File: src/rtl/cacheline_adaptor_pkg.sv
// Shared constants, state encoding and beat-offset helper for the cache line <-> burst adaptor.
package cacheline_adaptor_pkg;

  localparam int unsigned ADDR_WIDTH  = 32;
  localparam int unsigned LINE_WIDTH  = 256;
  localparam int unsigned BURST_WIDTH = 64;
  localparam int unsigned BEATS       = LINE_WIDTH / BURST_WIDTH;
  localparam int unsigned CNT_W       = $clog2(BEATS);
  localparam int unsigned LINE_IDX_W  = $clog2(LINE_WIDTH);

  // Clears the byte-offset bits so the burst always starts on a line boundary.
  localparam logic [ADDR_WIDTH-1:0] LINE_ADDR_MASK = ~ADDR_WIDTH'(LINE_WIDTH / 8 - 1);

  typedef logic [1:0] adaptor_state_t;

  localparam adaptor_state_t ST_IDLE  = 2'd0;
  localparam adaptor_state_t ST_READ  = 2'd1;
  localparam adaptor_state_t ST_WRITE = 2'd2;
  localparam adaptor_state_t ST_DONE  = 2'd3;

  function automatic logic [LINE_IDX_W-1:0] beat_lsb(input logic [CNT_W-1:0] beat);
    return LINE_IDX_W'(beat) << $clog2(BURST_WIDTH);
  endfunction

endpackage

File: src/rtl/cacheline_adaptor.sv
// Splits 256-bit cache line transfers into four 64-bit memory beats (low beat first)
// and reassembles read beats into a line; all outputs come straight from flops.
module cacheline_adaptor
  import cacheline_adaptor_pkg::*;
(
  input  logic                   clk,
  input  logic                   rst_n,
  input  logic [LINE_WIDTH-1:0]  line_i,
  output logic [LINE_WIDTH-1:0]  line_o,
  input  logic [ADDR_WIDTH-1:0]  address_i,
  input  logic                   read_i,
  input  logic                   write_i,
  output logic                   resp_o,
  input  logic [BURST_WIDTH-1:0] burst_i,
  output logic [BURST_WIDTH-1:0] burst_o,
  output logic [ADDR_WIDTH-1:0]  address_o,
  output logic                   read_o,
  output logic                   write_o,
  input  logic                   resp_i
);

  adaptor_state_t         state, state_next;
  logic [CNT_W-1:0]       cnt, cnt_next;
  logic [LINE_WIDTH-1:0]  wline, wline_next;
  logic [LINE_WIDTH-1:0]  rline_next;
  logic [ADDR_WIDTH-1:0]  addr_next;
  logic [BURST_WIDTH-1:0] burst_next;
  logic                   read_next, write_next, resp_next;
  logic                   last_beat;

  assign last_beat = (cnt == CNT_W'(BEATS - 1));

  // State, beat counter, line buffers and registered outputs.
  always_ff @(posedge clk or negedge rst_n) begin
    if (!rst_n) begin
      state     <= ST_IDLE;
      cnt       <= '0;
      wline     <= '0;
      line_o    <= '0;
      address_o <= '0;
      burst_o   <= '0;
      read_o    <= 1'b0;
      write_o   <= 1'b0;
      resp_o    <= 1'b0;
    end else begin
      state     <= state_next;
      cnt       <= cnt_next;
      wline     <= wline_next;
      line_o    <= rline_next;
      address_o <= addr_next;
      burst_o   <= burst_next;
      read_o    <= read_next;
      write_o   <= write_next;
      resp_o    <= resp_next;
    end
  end

  // Next-state and next-output logic; outputs are decoded from the next state
  // so they line up with the state they describe.
  always_comb begin
    state_next = state;
    cnt_next   = cnt;
    wline_next = wline;
    rline_next = line_o;
    addr_next  = address_o;

    case (state)
      ST_IDLE: begin
        if (write_i) begin
          addr_next  = address_i & LINE_ADDR_MASK;
          wline_next = line_i;
          cnt_next   = '0;
          state_next = ST_WRITE;
        end else if (read_i) begin
          addr_next  = address_i & LINE_ADDR_MASK;
          cnt_next   = '0;
          state_next = ST_READ;
        end
      end
      ST_READ: begin
        if (resp_i) begin
          rline_next[beat_lsb(cnt) +: BURST_WIDTH] = burst_i;
          cnt_next = cnt + CNT_W'(1);
          if (last_beat) begin
            state_next = ST_DONE;
          end
        end
      end
      ST_WRITE: begin
        if (resp_i) begin
          cnt_next = cnt + CNT_W'(1);
          if (last_beat) begin
            state_next = ST_DONE;
          end
        end
      end
      ST_DONE: begin
        state_next = ST_IDLE;
      end
      default: begin
        state_next = ST_IDLE;
      end
    endcase

    read_next  = (state_next == ST_READ);
    write_next = (state_next == ST_WRITE);
    resp_next  = (state_next == ST_DONE);
    burst_next = wline_next[beat_lsb(cnt_next) +: BURST_WIDTH];
  end

endmodule
File: config.mk
export PLATFORM = ihp-sg13g2
export DESIGN_NAME = cacheline_adaptor
export DESIGN_NICKNAME = d
export VERILOG_FILES = /design/src/rtl/cacheline_adaptor_pkg.sv /design/src/rtl/cacheline_adaptor.sv
export SDC_FILE = /design/constraint.sdc
export NUM_CORES = 1
export LEC_CHECK = 0
export BUFFER_PORTS_ARGS = -buffer_cell sg13g2_buf_4
export CAP_MARGIN = 10
export CORE_MARGIN = 20
export CORE_UTILIZATION = 57
export DETAILED_ROUTE_END_ITERATION = 10
export PLACE_DENSITY = 0.84
export SKIP_CTS_REPAIR_TIMING = 1
export SLEW_MARGIN = 20
export SYNTH_ARGS = -nofsm -noshare
export SYNTH_HDL_FRONTEND = slang
export SYNTH_SLANG_ARGS = --single-unit
File: constraint.sdc
create_clock -name clk -period 1.94 [get_ports clk]
set_clock_uncertainty 0.15 [all_clocks]
set_input_delay 0.388 -clock clk [delete_from_list [all_inputs] [get_ports clk]]
set_output_delay 0.388 -clock clk [all_outputs]
set_load 0.02 [all_outputs]
# After elaboration in Yosys (flattened, before gate mapping)
# Index checks and enable logic that the tools add are counted.
# totals
rom_bits	0
elab_cells	40
output_inout_bits	355
latchBits	0
memories	0
ram_bits	0
regBits	615
inputBits	357
# classes
bitwise_logic	0
add_sub_neg	2
eq_ne	7
mux	14
n_reduce_logical	5
magnitude_cmp	0
mul	0
shift	3
div_mod_pow	0
# op_table
op	n
256-bit 2-to-1 mux	2
256-bit bitwise mux	1
64-bit by 10-bit variable shift with 256-bit output (first input constant)	1
256-bit by 9-bit indexed part select with 64-bit output	1
64-bit by 10-bit indexed part select with 256-bit output	1
32-bit 2-to-1 mux	2
2-bit 2-to-1 mux	7
2-bit == test (second input constant)	5
8-bit negator with 10-bit output	1
2-bit one-hot mux with 3 select lines	1
2-bit by 1-bit == test with 1-bit output (second input constant)	2
2-bit one-hot mux with 2 select lines	1
2-bit AND reduction	2
2-bit by 1-bit adder with 2-bit output (second input constant)	1
2-bit zero test	1
2-bit nonzero test	1
2-bit OR reduction	1

# Longest topological paths before layout
# Gate-level depths: netlist of the first run.
# depth
word_depth	5
depth_mapped	8
ltp_nobuf	4

# Worst setup path after synthesis of the first run
# OpenSTA, ideal clock, no wires.
# synth_path
path_type	in2reg
start	input port read_i
end	register burst_o[14]
slack_ns	0.475
setup_ns	0.123
required_ns	1.667
cell_stages	7
arrival_time_ns	1.193
n_path_buf	3
path_cell_list	nor2_1 -> nand2_1 -> a221oi_1 -> buf_2 -> buf_16 -> buf_16 -> mux4_1
# synth_via
elab_chain_len	4
# synth_rtl
item	line_no	text
from (decl)	cacheline_adaptor.sv:11	input logic read_i,
2-bit 2-to-1 mux	cacheline_adaptor.sv:74	end else if (read_i) begin
2-bit 2-to-1 mux	cacheline_adaptor.sv:69	if (write_i) begin
2-bit one-hot mux with 2 select lines	cacheline_adaptor.sv:67	case (state)
256-bit by 9-bit indexed part select with 64-bit output	cacheline_adaptor.sv:108	burst_next = wline_next[beat_lsb(cnt_next) +: BURST_WIDTH];
named net burst_next[14]	cacheline_adaptor.sv:27	logic [BURST_WIDTH-1:0] burst_next;
to (signal assigned)	cacheline_adaptor.sv:51	burst_o <= burst_next;
to (decl)	cacheline_adaptor.sv:15	output logic [BURST_WIDTH-1:0] burst_o,
# The timed path passes the listed nets, and every way through them passes these cells.
# A chain may end at the register's enable or synchronous reset.

# Final worst setup path of the first run
# layout_path
start	register state[1]
end	register burst_o[17]
# layout_via
word_cells_on_any_way	7
classes_between	eq/ne: 2; shift: 1; mux: 2; reduce/logical: 2
# layout_rtl
item	line_no	text
from (decl)	cacheline_adaptor.sv:22	adaptor_state_t state, state_next;
from (signal assigned)	cacheline_adaptor.sv:46	state <= state_next;
2-bit zero test	cacheline_adaptor.sv:67	
256-bit 2-to-1 mux	cacheline_adaptor.sv:67	
named net wline_next[17]	cacheline_adaptor.sv:24	logic [LINE_WIDTH-1:0] wline, wline_next;
256-bit by 9-bit indexed part select with 64-bit output	cacheline_adaptor.sv:108	
named net burst_next[17]	cacheline_adaptor.sv:27	
# The timed path passes the listed nets, and every way through them passes these cells.

==> results of run 1 <==
## metal layers
layer / part of all wire, % / wire length (µm)
Metal5: 0.16 / 165
Metal2: 51 / 54310
Metal3: 48 / 50450
Metal4: 1.0 / 1106
## stage by stage
stage               hold WS [ns]  area, µm²  setup slack (ns)  power (mW)  std cells
finish                    0.1042      59500            0.1624       55.99       2304
global route             0.05273      59500           0.09085       57.53       2304
CTS                      0.05205      59500            0.1889       55.99       2304
detailed placement        0.1622      55050            0.1955       44.71       2206
global placement          0.1603      55040            0.1762       44.18       2204
floorplan                 0.1504      44580            0.4746       37.80       1339
## kinds of logic (layout without fill, tap and decap cells)
family / count (synthesis) / in the layout / share of synthesized area, %
flip-flops: 610 / 610 / 67.07
multiplexers: 603 / 603 / 27.42
buffers and inverters: 90 / 1055 / 4.822
AO/OA/AOI/OAI: 7 / 7 / 0.1587
AND/OR/NAND/NOR: 23 / 23 / 0.4765
XOR/XNOR: 1 / 1 / 0.03258
other: 1 / 5 / 0.01629
## power by group through the flow
stage / sequential, mW / clock [mW] / combinational [mW]
floorplan: 29.2 / 0 / 8.63
global placement: 27.7 / 0 / 16.4
detailed placement: 27.9 / 0 / 16.9
CTS: 27.9 / 11.0 / 17.1
global route: 28.3 / 11.5 / 17.8
finish: 27.9 / 11.0 / 17.1
## state kept, by name, summed over array words and instances, names as in the netlist
register and cells:
state 2, write_o 1, wline 256, read_o 1, address_o 27, line_o 256
burst_o 64, cnt 2, resp_o 1
## worst max-delay path by stage
| stage | to | slack [ns] | depth (start not counted) |
|---|---|---|---|
| 2_1_floorplan | burst_o[14] | 0.47 | 7 |
| 3_3_place_gp | burst_o[1] | 0.18 | 8 |
| 3_5_place_dp | burst_o[22] | 0.20 | 8 |
| 4_1_cts | burst_o[17] | 0.19 | 8 |
| 5_1_grt | burst_o[17] | 0.09 | 8 |
| 6_report | burst_o[17] | 0.16 | 8 |
## cells in the final DEF (no fill, tap or decap)
| cell type | synthesis | routed |
|---|---|---|
| nor3_2 | 2 | 2 |
| xor2_1 | 1 | 1 |
| nor2_2 | 1 | 1 |
| buf_8 | 37 | 24 |
| mux2_1 | 539 | 539 |
| o21ai_1 | 2 | 2 |
| and2_1 | 1 | 1 |
| buf_2 | 11 | 43 |
| nor2b_1 | 1 | 1 |
| nand2_2 | 1 | 1 |
| tielo | 1 | 5 |
| a22oi_1 | 1 | 1 |
| nand2b_1 | 2 | 2 |
| a221oi_1 | 1 | 1 |
| or2_1 | 1 | 1 |
| nor2_1 | 5 | 5 |
| nor3_1 | 4 | 4 |
| dfrbpq_1 | 610 | 610 |
| nand3_1 | 2 | 2 |
| a21oi_1 | 3 | 3 |
| inv_1 | 5 | 5 |
| buf_1 | 5 | 167 |
| nand2_1 | 3 | 3 |
| buf_16 | 21 | 98 |
| buf_4 | 11 | 718 |
| mux4_1 | 64 | 64 |
## layout make-up
class	count	area (µm²)	share of cell area (%)
sequential	610	29880	50.23
clock buffer	98	4445	7.471
timing repair buffer	952	12590	21.16
multi-input combinational	634	12520	21.04
inverter	5	27.22	0.04574
tie	5	36.29	0.06099
==> summary.md, run 1 <==
| Metric | Value |
|---|---|
| Outcome | complete, but fails checks |
| Failing checks | fanout limit |
| Top-count cell post-synth | dfrbpq_1 |
| I/O Pins | 712 |
| CP max stage cell | dfrbpq_1 |
| H-tree levels | 4 |
| WP buf/inv | 4 |
| Worst-skew pair later-pin latency | 0.32 ns |
| Clk sinks | 610 |
| Register area share after synthesis | between 60% and 70% |
| Hold depth | 2 |
| Final net count | 2659 |
| Chip Width | approximately 320 µm |
| Path depth of the worst reg2reg path | 8 |
| Initial Util | 57.80% |
| Start of the worst register-to-register path | state[1] |
| Setup TNS | 0 ns |
| FF-to-FF End | burst_o[17] |
| Overall Global Routing Usage | 13.19% |
| Mapped cell area | 0.04455 mm² |
| Syn Area/Cell | 33.37 µm² |
| Least-Margin Pin Slew | approximately 0.29 ns |
| Drt first-iter violations | 713 |
| Peak supply drop | 19.54 mV |
| Crit-path cells | buf_1 -> nor2_2 -> nand2_2 -> buf_8 -> buf_2 -> buf_1 -> mux2_1 -> mux4_1 |
| Max Cap Viol | 0 |
| Port Buf Inserts | 701 |
| Fin crit period | 1.778 ns |
| Clock power frac | 19.7% |
| Global route total overflow | 0 |
| DIE HEIGHT | 319.6 µm |
| Worst endpoint data arrival time | 1.83 ns |
| WS Path Type | reg -> reg |
| # rows | 73 |
| Final slew viol count | 0 |
| CP delay by family, top | buffers and inverters |
| Metal4 Use GR | 0.04591% |
| CP peak stage delay | 0.24 ns |
| Hold Startpoint | address_i[16] |
| Pin count of the biggest net entering global routing | 17 |
| Share of cells above drive strength 1 | ~38% |
| Unique masters post-synth | 26 |
| First-pass GRT wire length | around 150000 µm |
| Synth Warn # | 1 |
| Synth Flop Type | dfrbpq_1 |
| Post-synth top area share | 67.07% |
| Full die area | 0.1021 mm² |
| Slew headroom | between 80% and 90% |
| Routing usage on Metal2 | 31.13% |
| Metal3 usage | 22.35% |
| Net Switching | 13.01 mW |
| CORE AREA | a little under 0.08 mm² |
| Logic pwr share | 30.5% |
| Power per Cell Area | approximately 940 mW/mm² |
| Maximum root-to-sink buffer count | 3 |
| Most frequent cells after synthesis | dfrbpq_1 (610), mux2_1 (539), mux4_1 (64), buf_8 (37), buf_16 (21) |
| Mapped Cells | 1335 |
| Final period util | 91.63% |
| Biggest area consumer among synthesized cells | dfrbpq_1 |
| Ranking of synthesized cells by area | dfrbpq_1 (67%), mux2_1 (22%), mux4_1 (5.5%) |
| Fill cells | 2415 |
| Yosys reg bits | 610 |
| Setup crit start | state[1] |
| Antenna violations before repair | 0 |
| Switching Fraction | 23.24% |
| CP Capture Type | flip-flop |
| DRT Pass-1 Iters | 4 |
| Hpwl dp | ~83000 µm |
| R2r setup slk | 0.16 ns |
| CTS tree | built |
| RSZ-0062 raised after global routing | no |
| Root Buffer | buf_16 |
| Vias in the first global route | 16688 |
| Hold Crit Class | in -> reg |
| Max FO, Critical Path | 8 |
| Final Hold Viols | 0 |
| Ant diodes | 0 |
| CP Data Required Time | 1.99 ns |
| Pleak | 1788 nW |
| Startpoint types | flip-flop |
| Endpoints failing setup | 0 |
| Total vias in the final route | 15043 |
| Internal power | 42.97 mW |
| Antenna Nets Post-Route | 0 |
| Overall routed net length | approximately 110000 µm |
| Hold endpoint | address_o[16] |
| CTS buffer count | 94 |
| Flop pwr share | 49.9% |
| Area grow syn2layout | 33.54% |
| DRC viols | 0 |
| Clock slew at reported path FFs | approximately 0.030 ns |
| Fmax | roughly 0.56 GHz |
| Top Usage Layer GRT | Metal2 |
| RePlAce Congestion | 0.6389 |
| Vias per inst | 6.529 |
| WL per Instance | 46.02 µm |
| Crit-path most repeated cell | buf_1 |
| Max-fanout violation count | 1 |
| TAP cells | 0 |
| Post-layout util | 77.18% |
Power figures use the tool's default switching activity.
==> inputs of run 2 (changes only) <==
--- a/config.mk
+++ b/config.mk
@@ -8,9 +8,9 @@
 export BUFFER_PORTS_ARGS = -buffer_cell sg13g2_buf_4
 export CAP_MARGIN = 10
 export CORE_MARGIN = 20
-export CORE_UTILIZATION = 57
+export CORE_UTILIZATION = 50
 export DETAILED_ROUTE_END_ITERATION = 10
-export PLACE_DENSITY = 0.84
+export PLACE_DENSITY = 0.74
 export SKIP_CTS_REPAIR_TIMING = 1
 export SLEW_MARGIN = 20
 export SYNTH_ARGS = -nofsm -noshare
==> run 2 against run 1 <==
Compared with the run above: the flow still finishes with violations (fanout limit); critical endpoint is now burst_o[54]; largest cell class unchanged; combinational power barely moved; utilization fell by 9.3 points; register-to-register slack got worse by 0.03 ns; sequential power barely moved; clock-buffer cell count did not move; sequential cell count did not move; cell count rose by 0.13%; worst setup slack got worse by 0.031 ns; clock power barely moved; sequential share of layout area fell by 0.12 points.
==> summary.md, run 2 (synthesized netlist as in run 1, its figures left out) <==
| Metric | Value |
|---|---|
| Crit-path cells | nor2_2 -> nand2_2 -> buf_2 -> buf_1 -> buf_4 -> buf_2 -> mux2_1 -> mux4_1 |
| Max-fanout violation count | 1 (unchanged) |
| Logic pwr share | 30.5% (about the same) |
| Overall routed net length | 104500 µm (-1.4%) |
| CORE AREA | 0.08789 mm² (+14%) |
| Hold Startpoint | address_i[6] |
| Crit-path most repeated cell | buf_2 |
| Startpoint types | flip-flop |
| Initial Util | 50.70% (-7.1 points) |
| Full die area | 0.1146 mm² (+12%) |
| Path depth of the worst reg2reg path | 8 (unchanged) |
| Max Cap Viol | 0 (unchanged) |
| Hpwl dp | 84980 µm (+2.9%) |
| Area grow syn2layout | 33.85% |
| DRT Metal2 WL | 50780 µm (-6.5%) |
| H-tree levels | 4 (unchanged) |
| Maximum root-to-sink buffer count | 3 (unchanged) |
| Pin count of the biggest net entering global routing | 17 (unchanged) |
| Antenna Nets Post-Route | 0 (unchanged) |
| DRT Pass-1 Iters | 4 (unchanged) |
| Port Buf Inserts | 701 (unchanged) |
| Fin crit period | 1.808 ns (+0.03062 ns) |
| Worst-skew pair later-pin latency | 0.33 ns (about the same) |
| Peak supply drop | 14.89 mV (-24%) |
| Slew headroom | 88.16% (-0.35 points) |
| WL Metal4 | 864 µm (-22%) |
| R2r setup slk | 0.13 ns (-0.03 ns) |
| Hold depth | 2 (unchanged) |
| Global route total overflow | 0 (unchanged) |
| CP delay by family, top | buffers and inverters |
| WL Metal3 | 52850 µm (+4.8%) |
| Net Switching | 12.78 mW (-1.8%) |
| Layout Cells excl Fill | 2307 (+0.13%) |
| Switching Fraction | 22.87% (-0.37 points) |
| Final Hold Viols | 0 (unchanged) |
| RSZ-0062 raised after global routing | no |
| Final period util | 93.21% (+1.6 points) |
| RePlAce Congestion | 0.6423 (+0.53%) |
| Power per Cell Area | 936.8 mW/mm² (-0.44%) |
| CTS buffer count | 94 (unchanged) |
| Root Buffer | buf_16 |
| Pleak | 2408 nW (+35%) |
| Cells after DPL | 2209 (+0.14%) |
| Vias per inst | 6.306 (-3.4%) |
| Share of cells above drive strength 1 | 39.27% (+0.77 points) |
| Hold endpoint | address_o[6] |
| Least-Margin Pin Slew | 0.2968 ns (+0.008724 ns) |
| DRC viols | 0 (unchanged) |
| Endpoints failing setup | 0 (unchanged) |
| Clock power frac | 19.7% (about the same) |
| Failing checks | fanout limit |
| Overall Global Routing Usage | 11.64% (-1.5 points) |
| Drt first-iter violations | 708 (-0.70%) |
| DIE HEIGHT | 338.5 µm (+5.9%) |
| I/O Pins | 712 (unchanged) |
| Clock slew at reported path FFs | 0.02 ns (about the same) |
| CP Capture Type | flip-flop |
| Largest regs | line_o x256, wline x256, burst_o x64 |
| CP peak stage delay | 0.28 ns (+0.04 ns) |
| FF-to-FF End | burst_o[54] |
| CP max stage cell | dfrbpq_1 |
| Final slew viol count | 0 (unchanged) |
| Flop pwr share | 49.8% (about the same) |
| Clk sinks | 610 (unchanged) |
| # rows | 78 (+6.8%) |
| Internal power | 43.09 mW (+0.27%) |
| Fmax | 0.5530 GHz (-1.7%) |
| Post-layout util | 67.86% (-9.3 points) |
| CTS tree | built |
| WL per Instance | 45.29 µm (-1.6%) |
| TAP cells | 0 (unchanged) |
| Outcome | complete, but fails checks |
| Antenna violations before repair | 0 (unchanged) |
| Hold Crit Class | in -> reg |
| Total vias in the final route | 14548 (-3.3%) |
| Ant diodes | 0 (unchanged) |
| Most frequent cells in the layout | buf_4 (716), dfrbpq_1 (610), mux2_1 (539) |
| Worst endpoint data arrival time | 1.86 ns (+0.03 ns) |
| Vias in the first global route | 16743 (+0.33%) |
| Chip Width | 338.5 µm (+5.9%) |
| Max FO, Critical Path | 8 (unchanged) |
| Most common cell after layout, fill and taps aside | buf_4 |
| Start of the worst register-to-register path | state[0] |
| Final net count | 2662 (+0.11%) |
| WS Path Type | reg -> reg |
| CP Data Required Time | 2.00 ns (about the same) |
| First-pass GRT wire length | 148700 µm (-0.82%) |
| WP buf/inv | 4 (unchanged) |
==> run 2: changes by cell type in the layout (fill, tap and decap cells not counted), sizes merged <==
cell / delta
buf: +3
==> run 2: final cells by class <==
class	instances	area, µm²
timing repair buffer	955	12730
inverter	5	27.22
sequential	610	29880
multi-input combinational	634	12520
tie	5	36.29
clock buffer	98	4445
fill	3508	28250
==> run 2: metrics by stage <==
| stage | cell area (µm²) | power [mW] | TNS [ns] | hold WS [ns] | worst slack (ns) |
|---|---|---|---|---|---|
| after floorplan | 44580 | 37.80 | 0 | 0.1504 | 0.4746 |
| after global placement | 55180 | 44.51 | 0 | 0.1608 | 0.1044 |
| after detailed placement | 55190 | 44.91 | -0.1521 | 0.1614 | -0.04113 |
| after CTS | 59640 | 56.01 | 0 | 0.03265 | 0.01789 |
| after global routing | 59640 | 57.59 | 0 | 0.03549 | 0.009757 |
| final | 59640 | 55.87 | 0 | 0.1012 | 0.1318 |
==> run 2: routing by layer <==
layer / global-route usage (%) / vias up / share of wire (%)
Metal1: - / 7358 / -
Metal4: 0.08802 / 0 / 0.83
Metal2: 25.75 / 7071 / 49
Metal3: 21.10 / 119 / 51
Metal5: 0 / - / 0
==> run 2: worst max-delay path by stage <==
stage / from / to / slack [ns] / cells after the start
after floorplan: read_i / burst_o[14] / 0.47 / 7
after global placement: write_i / burst_o[61] / 0.10 / 7
after detailed placement: write_i / burst_o[54] / -0.04 / 8
after CTS: state[0] / burst_o[54] / 0.02 / 8
after global routing: state[0] / burst_o[54] / 0.01 / 8
final: state[0] / burst_o[54] / 0.13 / 8
==> run 2: power groups by stage <==
| stage | clock network [mW] | registers, mW | logic, mW |
|---|---|---|---|
| finish | 11.0 | 27.8 | 17.0 |
| global route | 11.5 | 28.2 | 17.9 |
| CTS | 11.0 | 27.8 | 17.1 |
| detailed placement | 0 | 27.8 | 17.1 |
| global placement | 0 | 27.7 | 16.8 |
| floorplan | 0 | 29.2 | 8.63 |
==> inputs of run 3 (changes only) <==
--- a/config.mk
+++ b/config.mk
@@ -8,11 +8,11 @@
 export BUFFER_PORTS_ARGS = -buffer_cell sg13g2_buf_4
 export CAP_MARGIN = 10
 export CORE_MARGIN = 20
-export CORE_UTILIZATION = 50
+export CORE_UTILIZATION = 55
 export DETAILED_ROUTE_END_ITERATION = 10
-export PLACE_DENSITY = 0.74
+export PLACE_DENSITY = 0.81
 export SKIP_CTS_REPAIR_TIMING = 1
-export SLEW_MARGIN = 20
+export SLEW_MARGIN = 30
 export SYNTH_ARGS = -nofsm -noshare
 export SYNTH_HDL_FRONTEND = slang
 export SYNTH_SLANG_ARGS = --single-unit
==> run 3 against run 2 <==
Compared with the run above: the flow still finishes with violations (fanout limit); first-iteration DRC count decreased by 0.85%; hold slack improved by 0.0053 ns; critical endpoint is now burst_o[7]; highest routed layer is now Metal5; via count grew 2.4%; critical path type unchanged.
==> summary.md, run 3 (synthesized netlist as in run 1, its figures left out) <==
| Metric | Value |
|---|---|
| Outcome | complete, but fails checks |
| Failing checks | fanout limit |
| WS Path Type | reg -> reg |
| CTS tree | built |
| Overall Global Routing Usage | 12.91% (+1.3 points) |
| Vias in the first global route | 16578 (-0.99%) |
| Initial Util | 56.05% (+5.4 points) |
| Hpwl dp | 84640 µm (-0.40%) |
| Final hold slack | 0.1065 ns (+0.005345 ns) |
| Total vias in the final route | 14901 (+2.4%) |
| TAP cells | 0 (unchanged) |
| Endpoints failing setup | 0 (unchanged) |
| Antenna violations before repair | 0 (unchanged) |
| Peak supply drop | 17.24 mV (+16%) |
| DRT Pass-1 Iters | 4 (unchanged) |
| Fmax | 0.5412 GHz (-2.1%) |
| Max FO, Critical Path | 8 (unchanged) |
| Worst-skew pair later-pin latency | 0.32 ns (about the same) |
| Placement Cell Area | 0.05519 mm² (about the same) |
| Setup TNS | 0 ns (unchanged) |
| Drt first-iter violations | 702 (-0.85%) |
| Chip Width | 324.6 µm (-4.1%) |
| RSZ-0062 raised after global routing | no |
| CTS buffer count | 94 (unchanged) |
| Post-route cell area | 0.05964 mm² (about the same) |
| Max-fanout violation count | 1 (unchanged) |
| Maximum root-to-sink buffer count | 3 (unchanged) |
| First-pass GRT wire length | 151600 µm (+1.9%) |
| PnR worst setup slack | 0.09230 ns (-0.03949 ns) |
| H-tree levels | 4 (unchanged) |
| Max Cap Viol | 0 (unchanged) |
| Least-Margin Pin Slew | 0.2981 ns (+0.001315 ns) |
| Cells after DPL | 2206 (-0.14%) |
| Final net count | 2659 (-0.11%) |
| Final slew viol count | 0 (unchanged) |
| WL per Instance | 46.48 µm (+2.6%) |
| Clk sinks | 610 (unchanged) |
| Port Buf Inserts | 701 (unchanged) |
| Clock slew at reported path FFs | 0.02 ns (about the same) |
| Most frequent cells in the layout | buf_4 (716), dfrbpq_1 (610), mux2_1 (539) |
| Largest regs | line_o x256, wline x256, burst_o x64 |
| Antenna Nets Post-Route | 0 (unchanged) |
| Most common cell after layout, fill and taps aside | buf_4 |
| I/O Pins | 712 (unchanged) |
| CP Capture Type | flip-flop |
| DIE HEIGHT | 324.6 µm (-4.1%) |
| Layout Cells excl Fill | 2304 (-0.13%) |
| Overall routed net length | 107100 µm (+2.5%) |
| # rows | 74 (-5.1%) |
| Pin count of the biggest net entering global routing | 17 (unchanged) |
| Fin crit period | 1.848 ns (+0.03949 ns) |
| Share of cells above drive strength 1 | 39.15% (-0.12 points) |
| Vias per inst | 6.467 (+2.6%) |
| Full die area | 0.1054 mm² (-8.0%) |
| Final period util | 95.24% (+2.0 points) |
| Worst endpoint data arrival time | 1.90 ns (+0.04 ns) |
| Pleak | 1912 nW (-21%) |
| RePlAce Congestion | 0.6563 (+2.2%) |
| Root Buffer | buf_16 |
| Power per Cell Area | 940.6 mW/mm² (+0.41%) |
| CORE AREA | 0.07949 mm² (-9.6%) |
| Area grow syn2layout | 33.87% (about the same) |
| Dpl ws | -0.04099 ns (+0.0001356 ns) |
| CP Data Required Time | 1.99 ns (about the same) |
| Hold Crit Class | in -> reg |
| Global route total overflow | 0 (unchanged) |
| Startpoint types | flip-flop |
| Ant diodes | 0 (unchanged) |
| Slew headroom | 88.11% (about the same) |
| Final Hold Viols | 0 (unchanged) |
| DRC viols | 0 (unchanged) |
-- run 3: cell count changes in the layout (fill, tap and decap cells not counted) --
cell	previous run	this run
buf_1	151	152
buf_16	99	98
buf_2	59	51
buf_8	28	33
-- run 3: metrics by stage --
step	total power [mW]	utilization [%]
floorplan	37.80	-
global placement	44.39	69.39
detailed placement	44.89	69.44
CTS	56.15	75.03
global route	57.68	75.04
finish	56.10	75.04
-- run 3: metal layers --
metal,GRT usage [%],vias up,routed length (µm)
Metal1,-,7356,-
Metal4,0.004014,2,1068
Metal3,22.52,194,52140
Metal2,29.75,7349,53850
Metal5,0,-,41
-- run 3: final timing paths --
| kind | startpoint | to | slack [ns] | cells after the start |
|---|---|---|---|---|
| worst max-delay path | state[0] | burst_o[7] | 0.09 | 9 |
| worst min-delay path | address_i[5] | address_o[5] | 0.11 | 2 |
| worst max register to register | state[0] | burst_o[7] | 0.09 | 9 |
| worst min register to register | wline[233] | wline[233] | 0.17 | 1 |
| max in group asynchronous | rst_n | line_o[221] | 0.73 | 5 |
| min in group asynchronous | rst_n | wline[209] | 0.33 | 2 |
-- run 3: worst max-delay path: stages, from the launching register on --
cell      delay (ns)
dfrbpq_1        0.29
nor2_2          0.11
nand2_2         0.11
buf_2           0.14
buf_8           0.10
buf_8           0.07
buf_1           0.18
buf_4           0.19
mux2_1          0.19
mux4_1          0.20
-- run 3: where the power goes --
group	internal, mW	switching, mW	total, mW
combinational	9.86	7.30	17.2
clock	7.33	3.72	11.0
sequential	25.9	2.02	27.9
-- run 3: final cells by class --
cell class,count,area [µm²]
multi-input cells,634,12520
inverters,5,27.22
clock buffers,98,4445
repair buffers,952,12740
flip-flops and latches,610,29880
fillers,2699,19840
tie cells,5,36.29
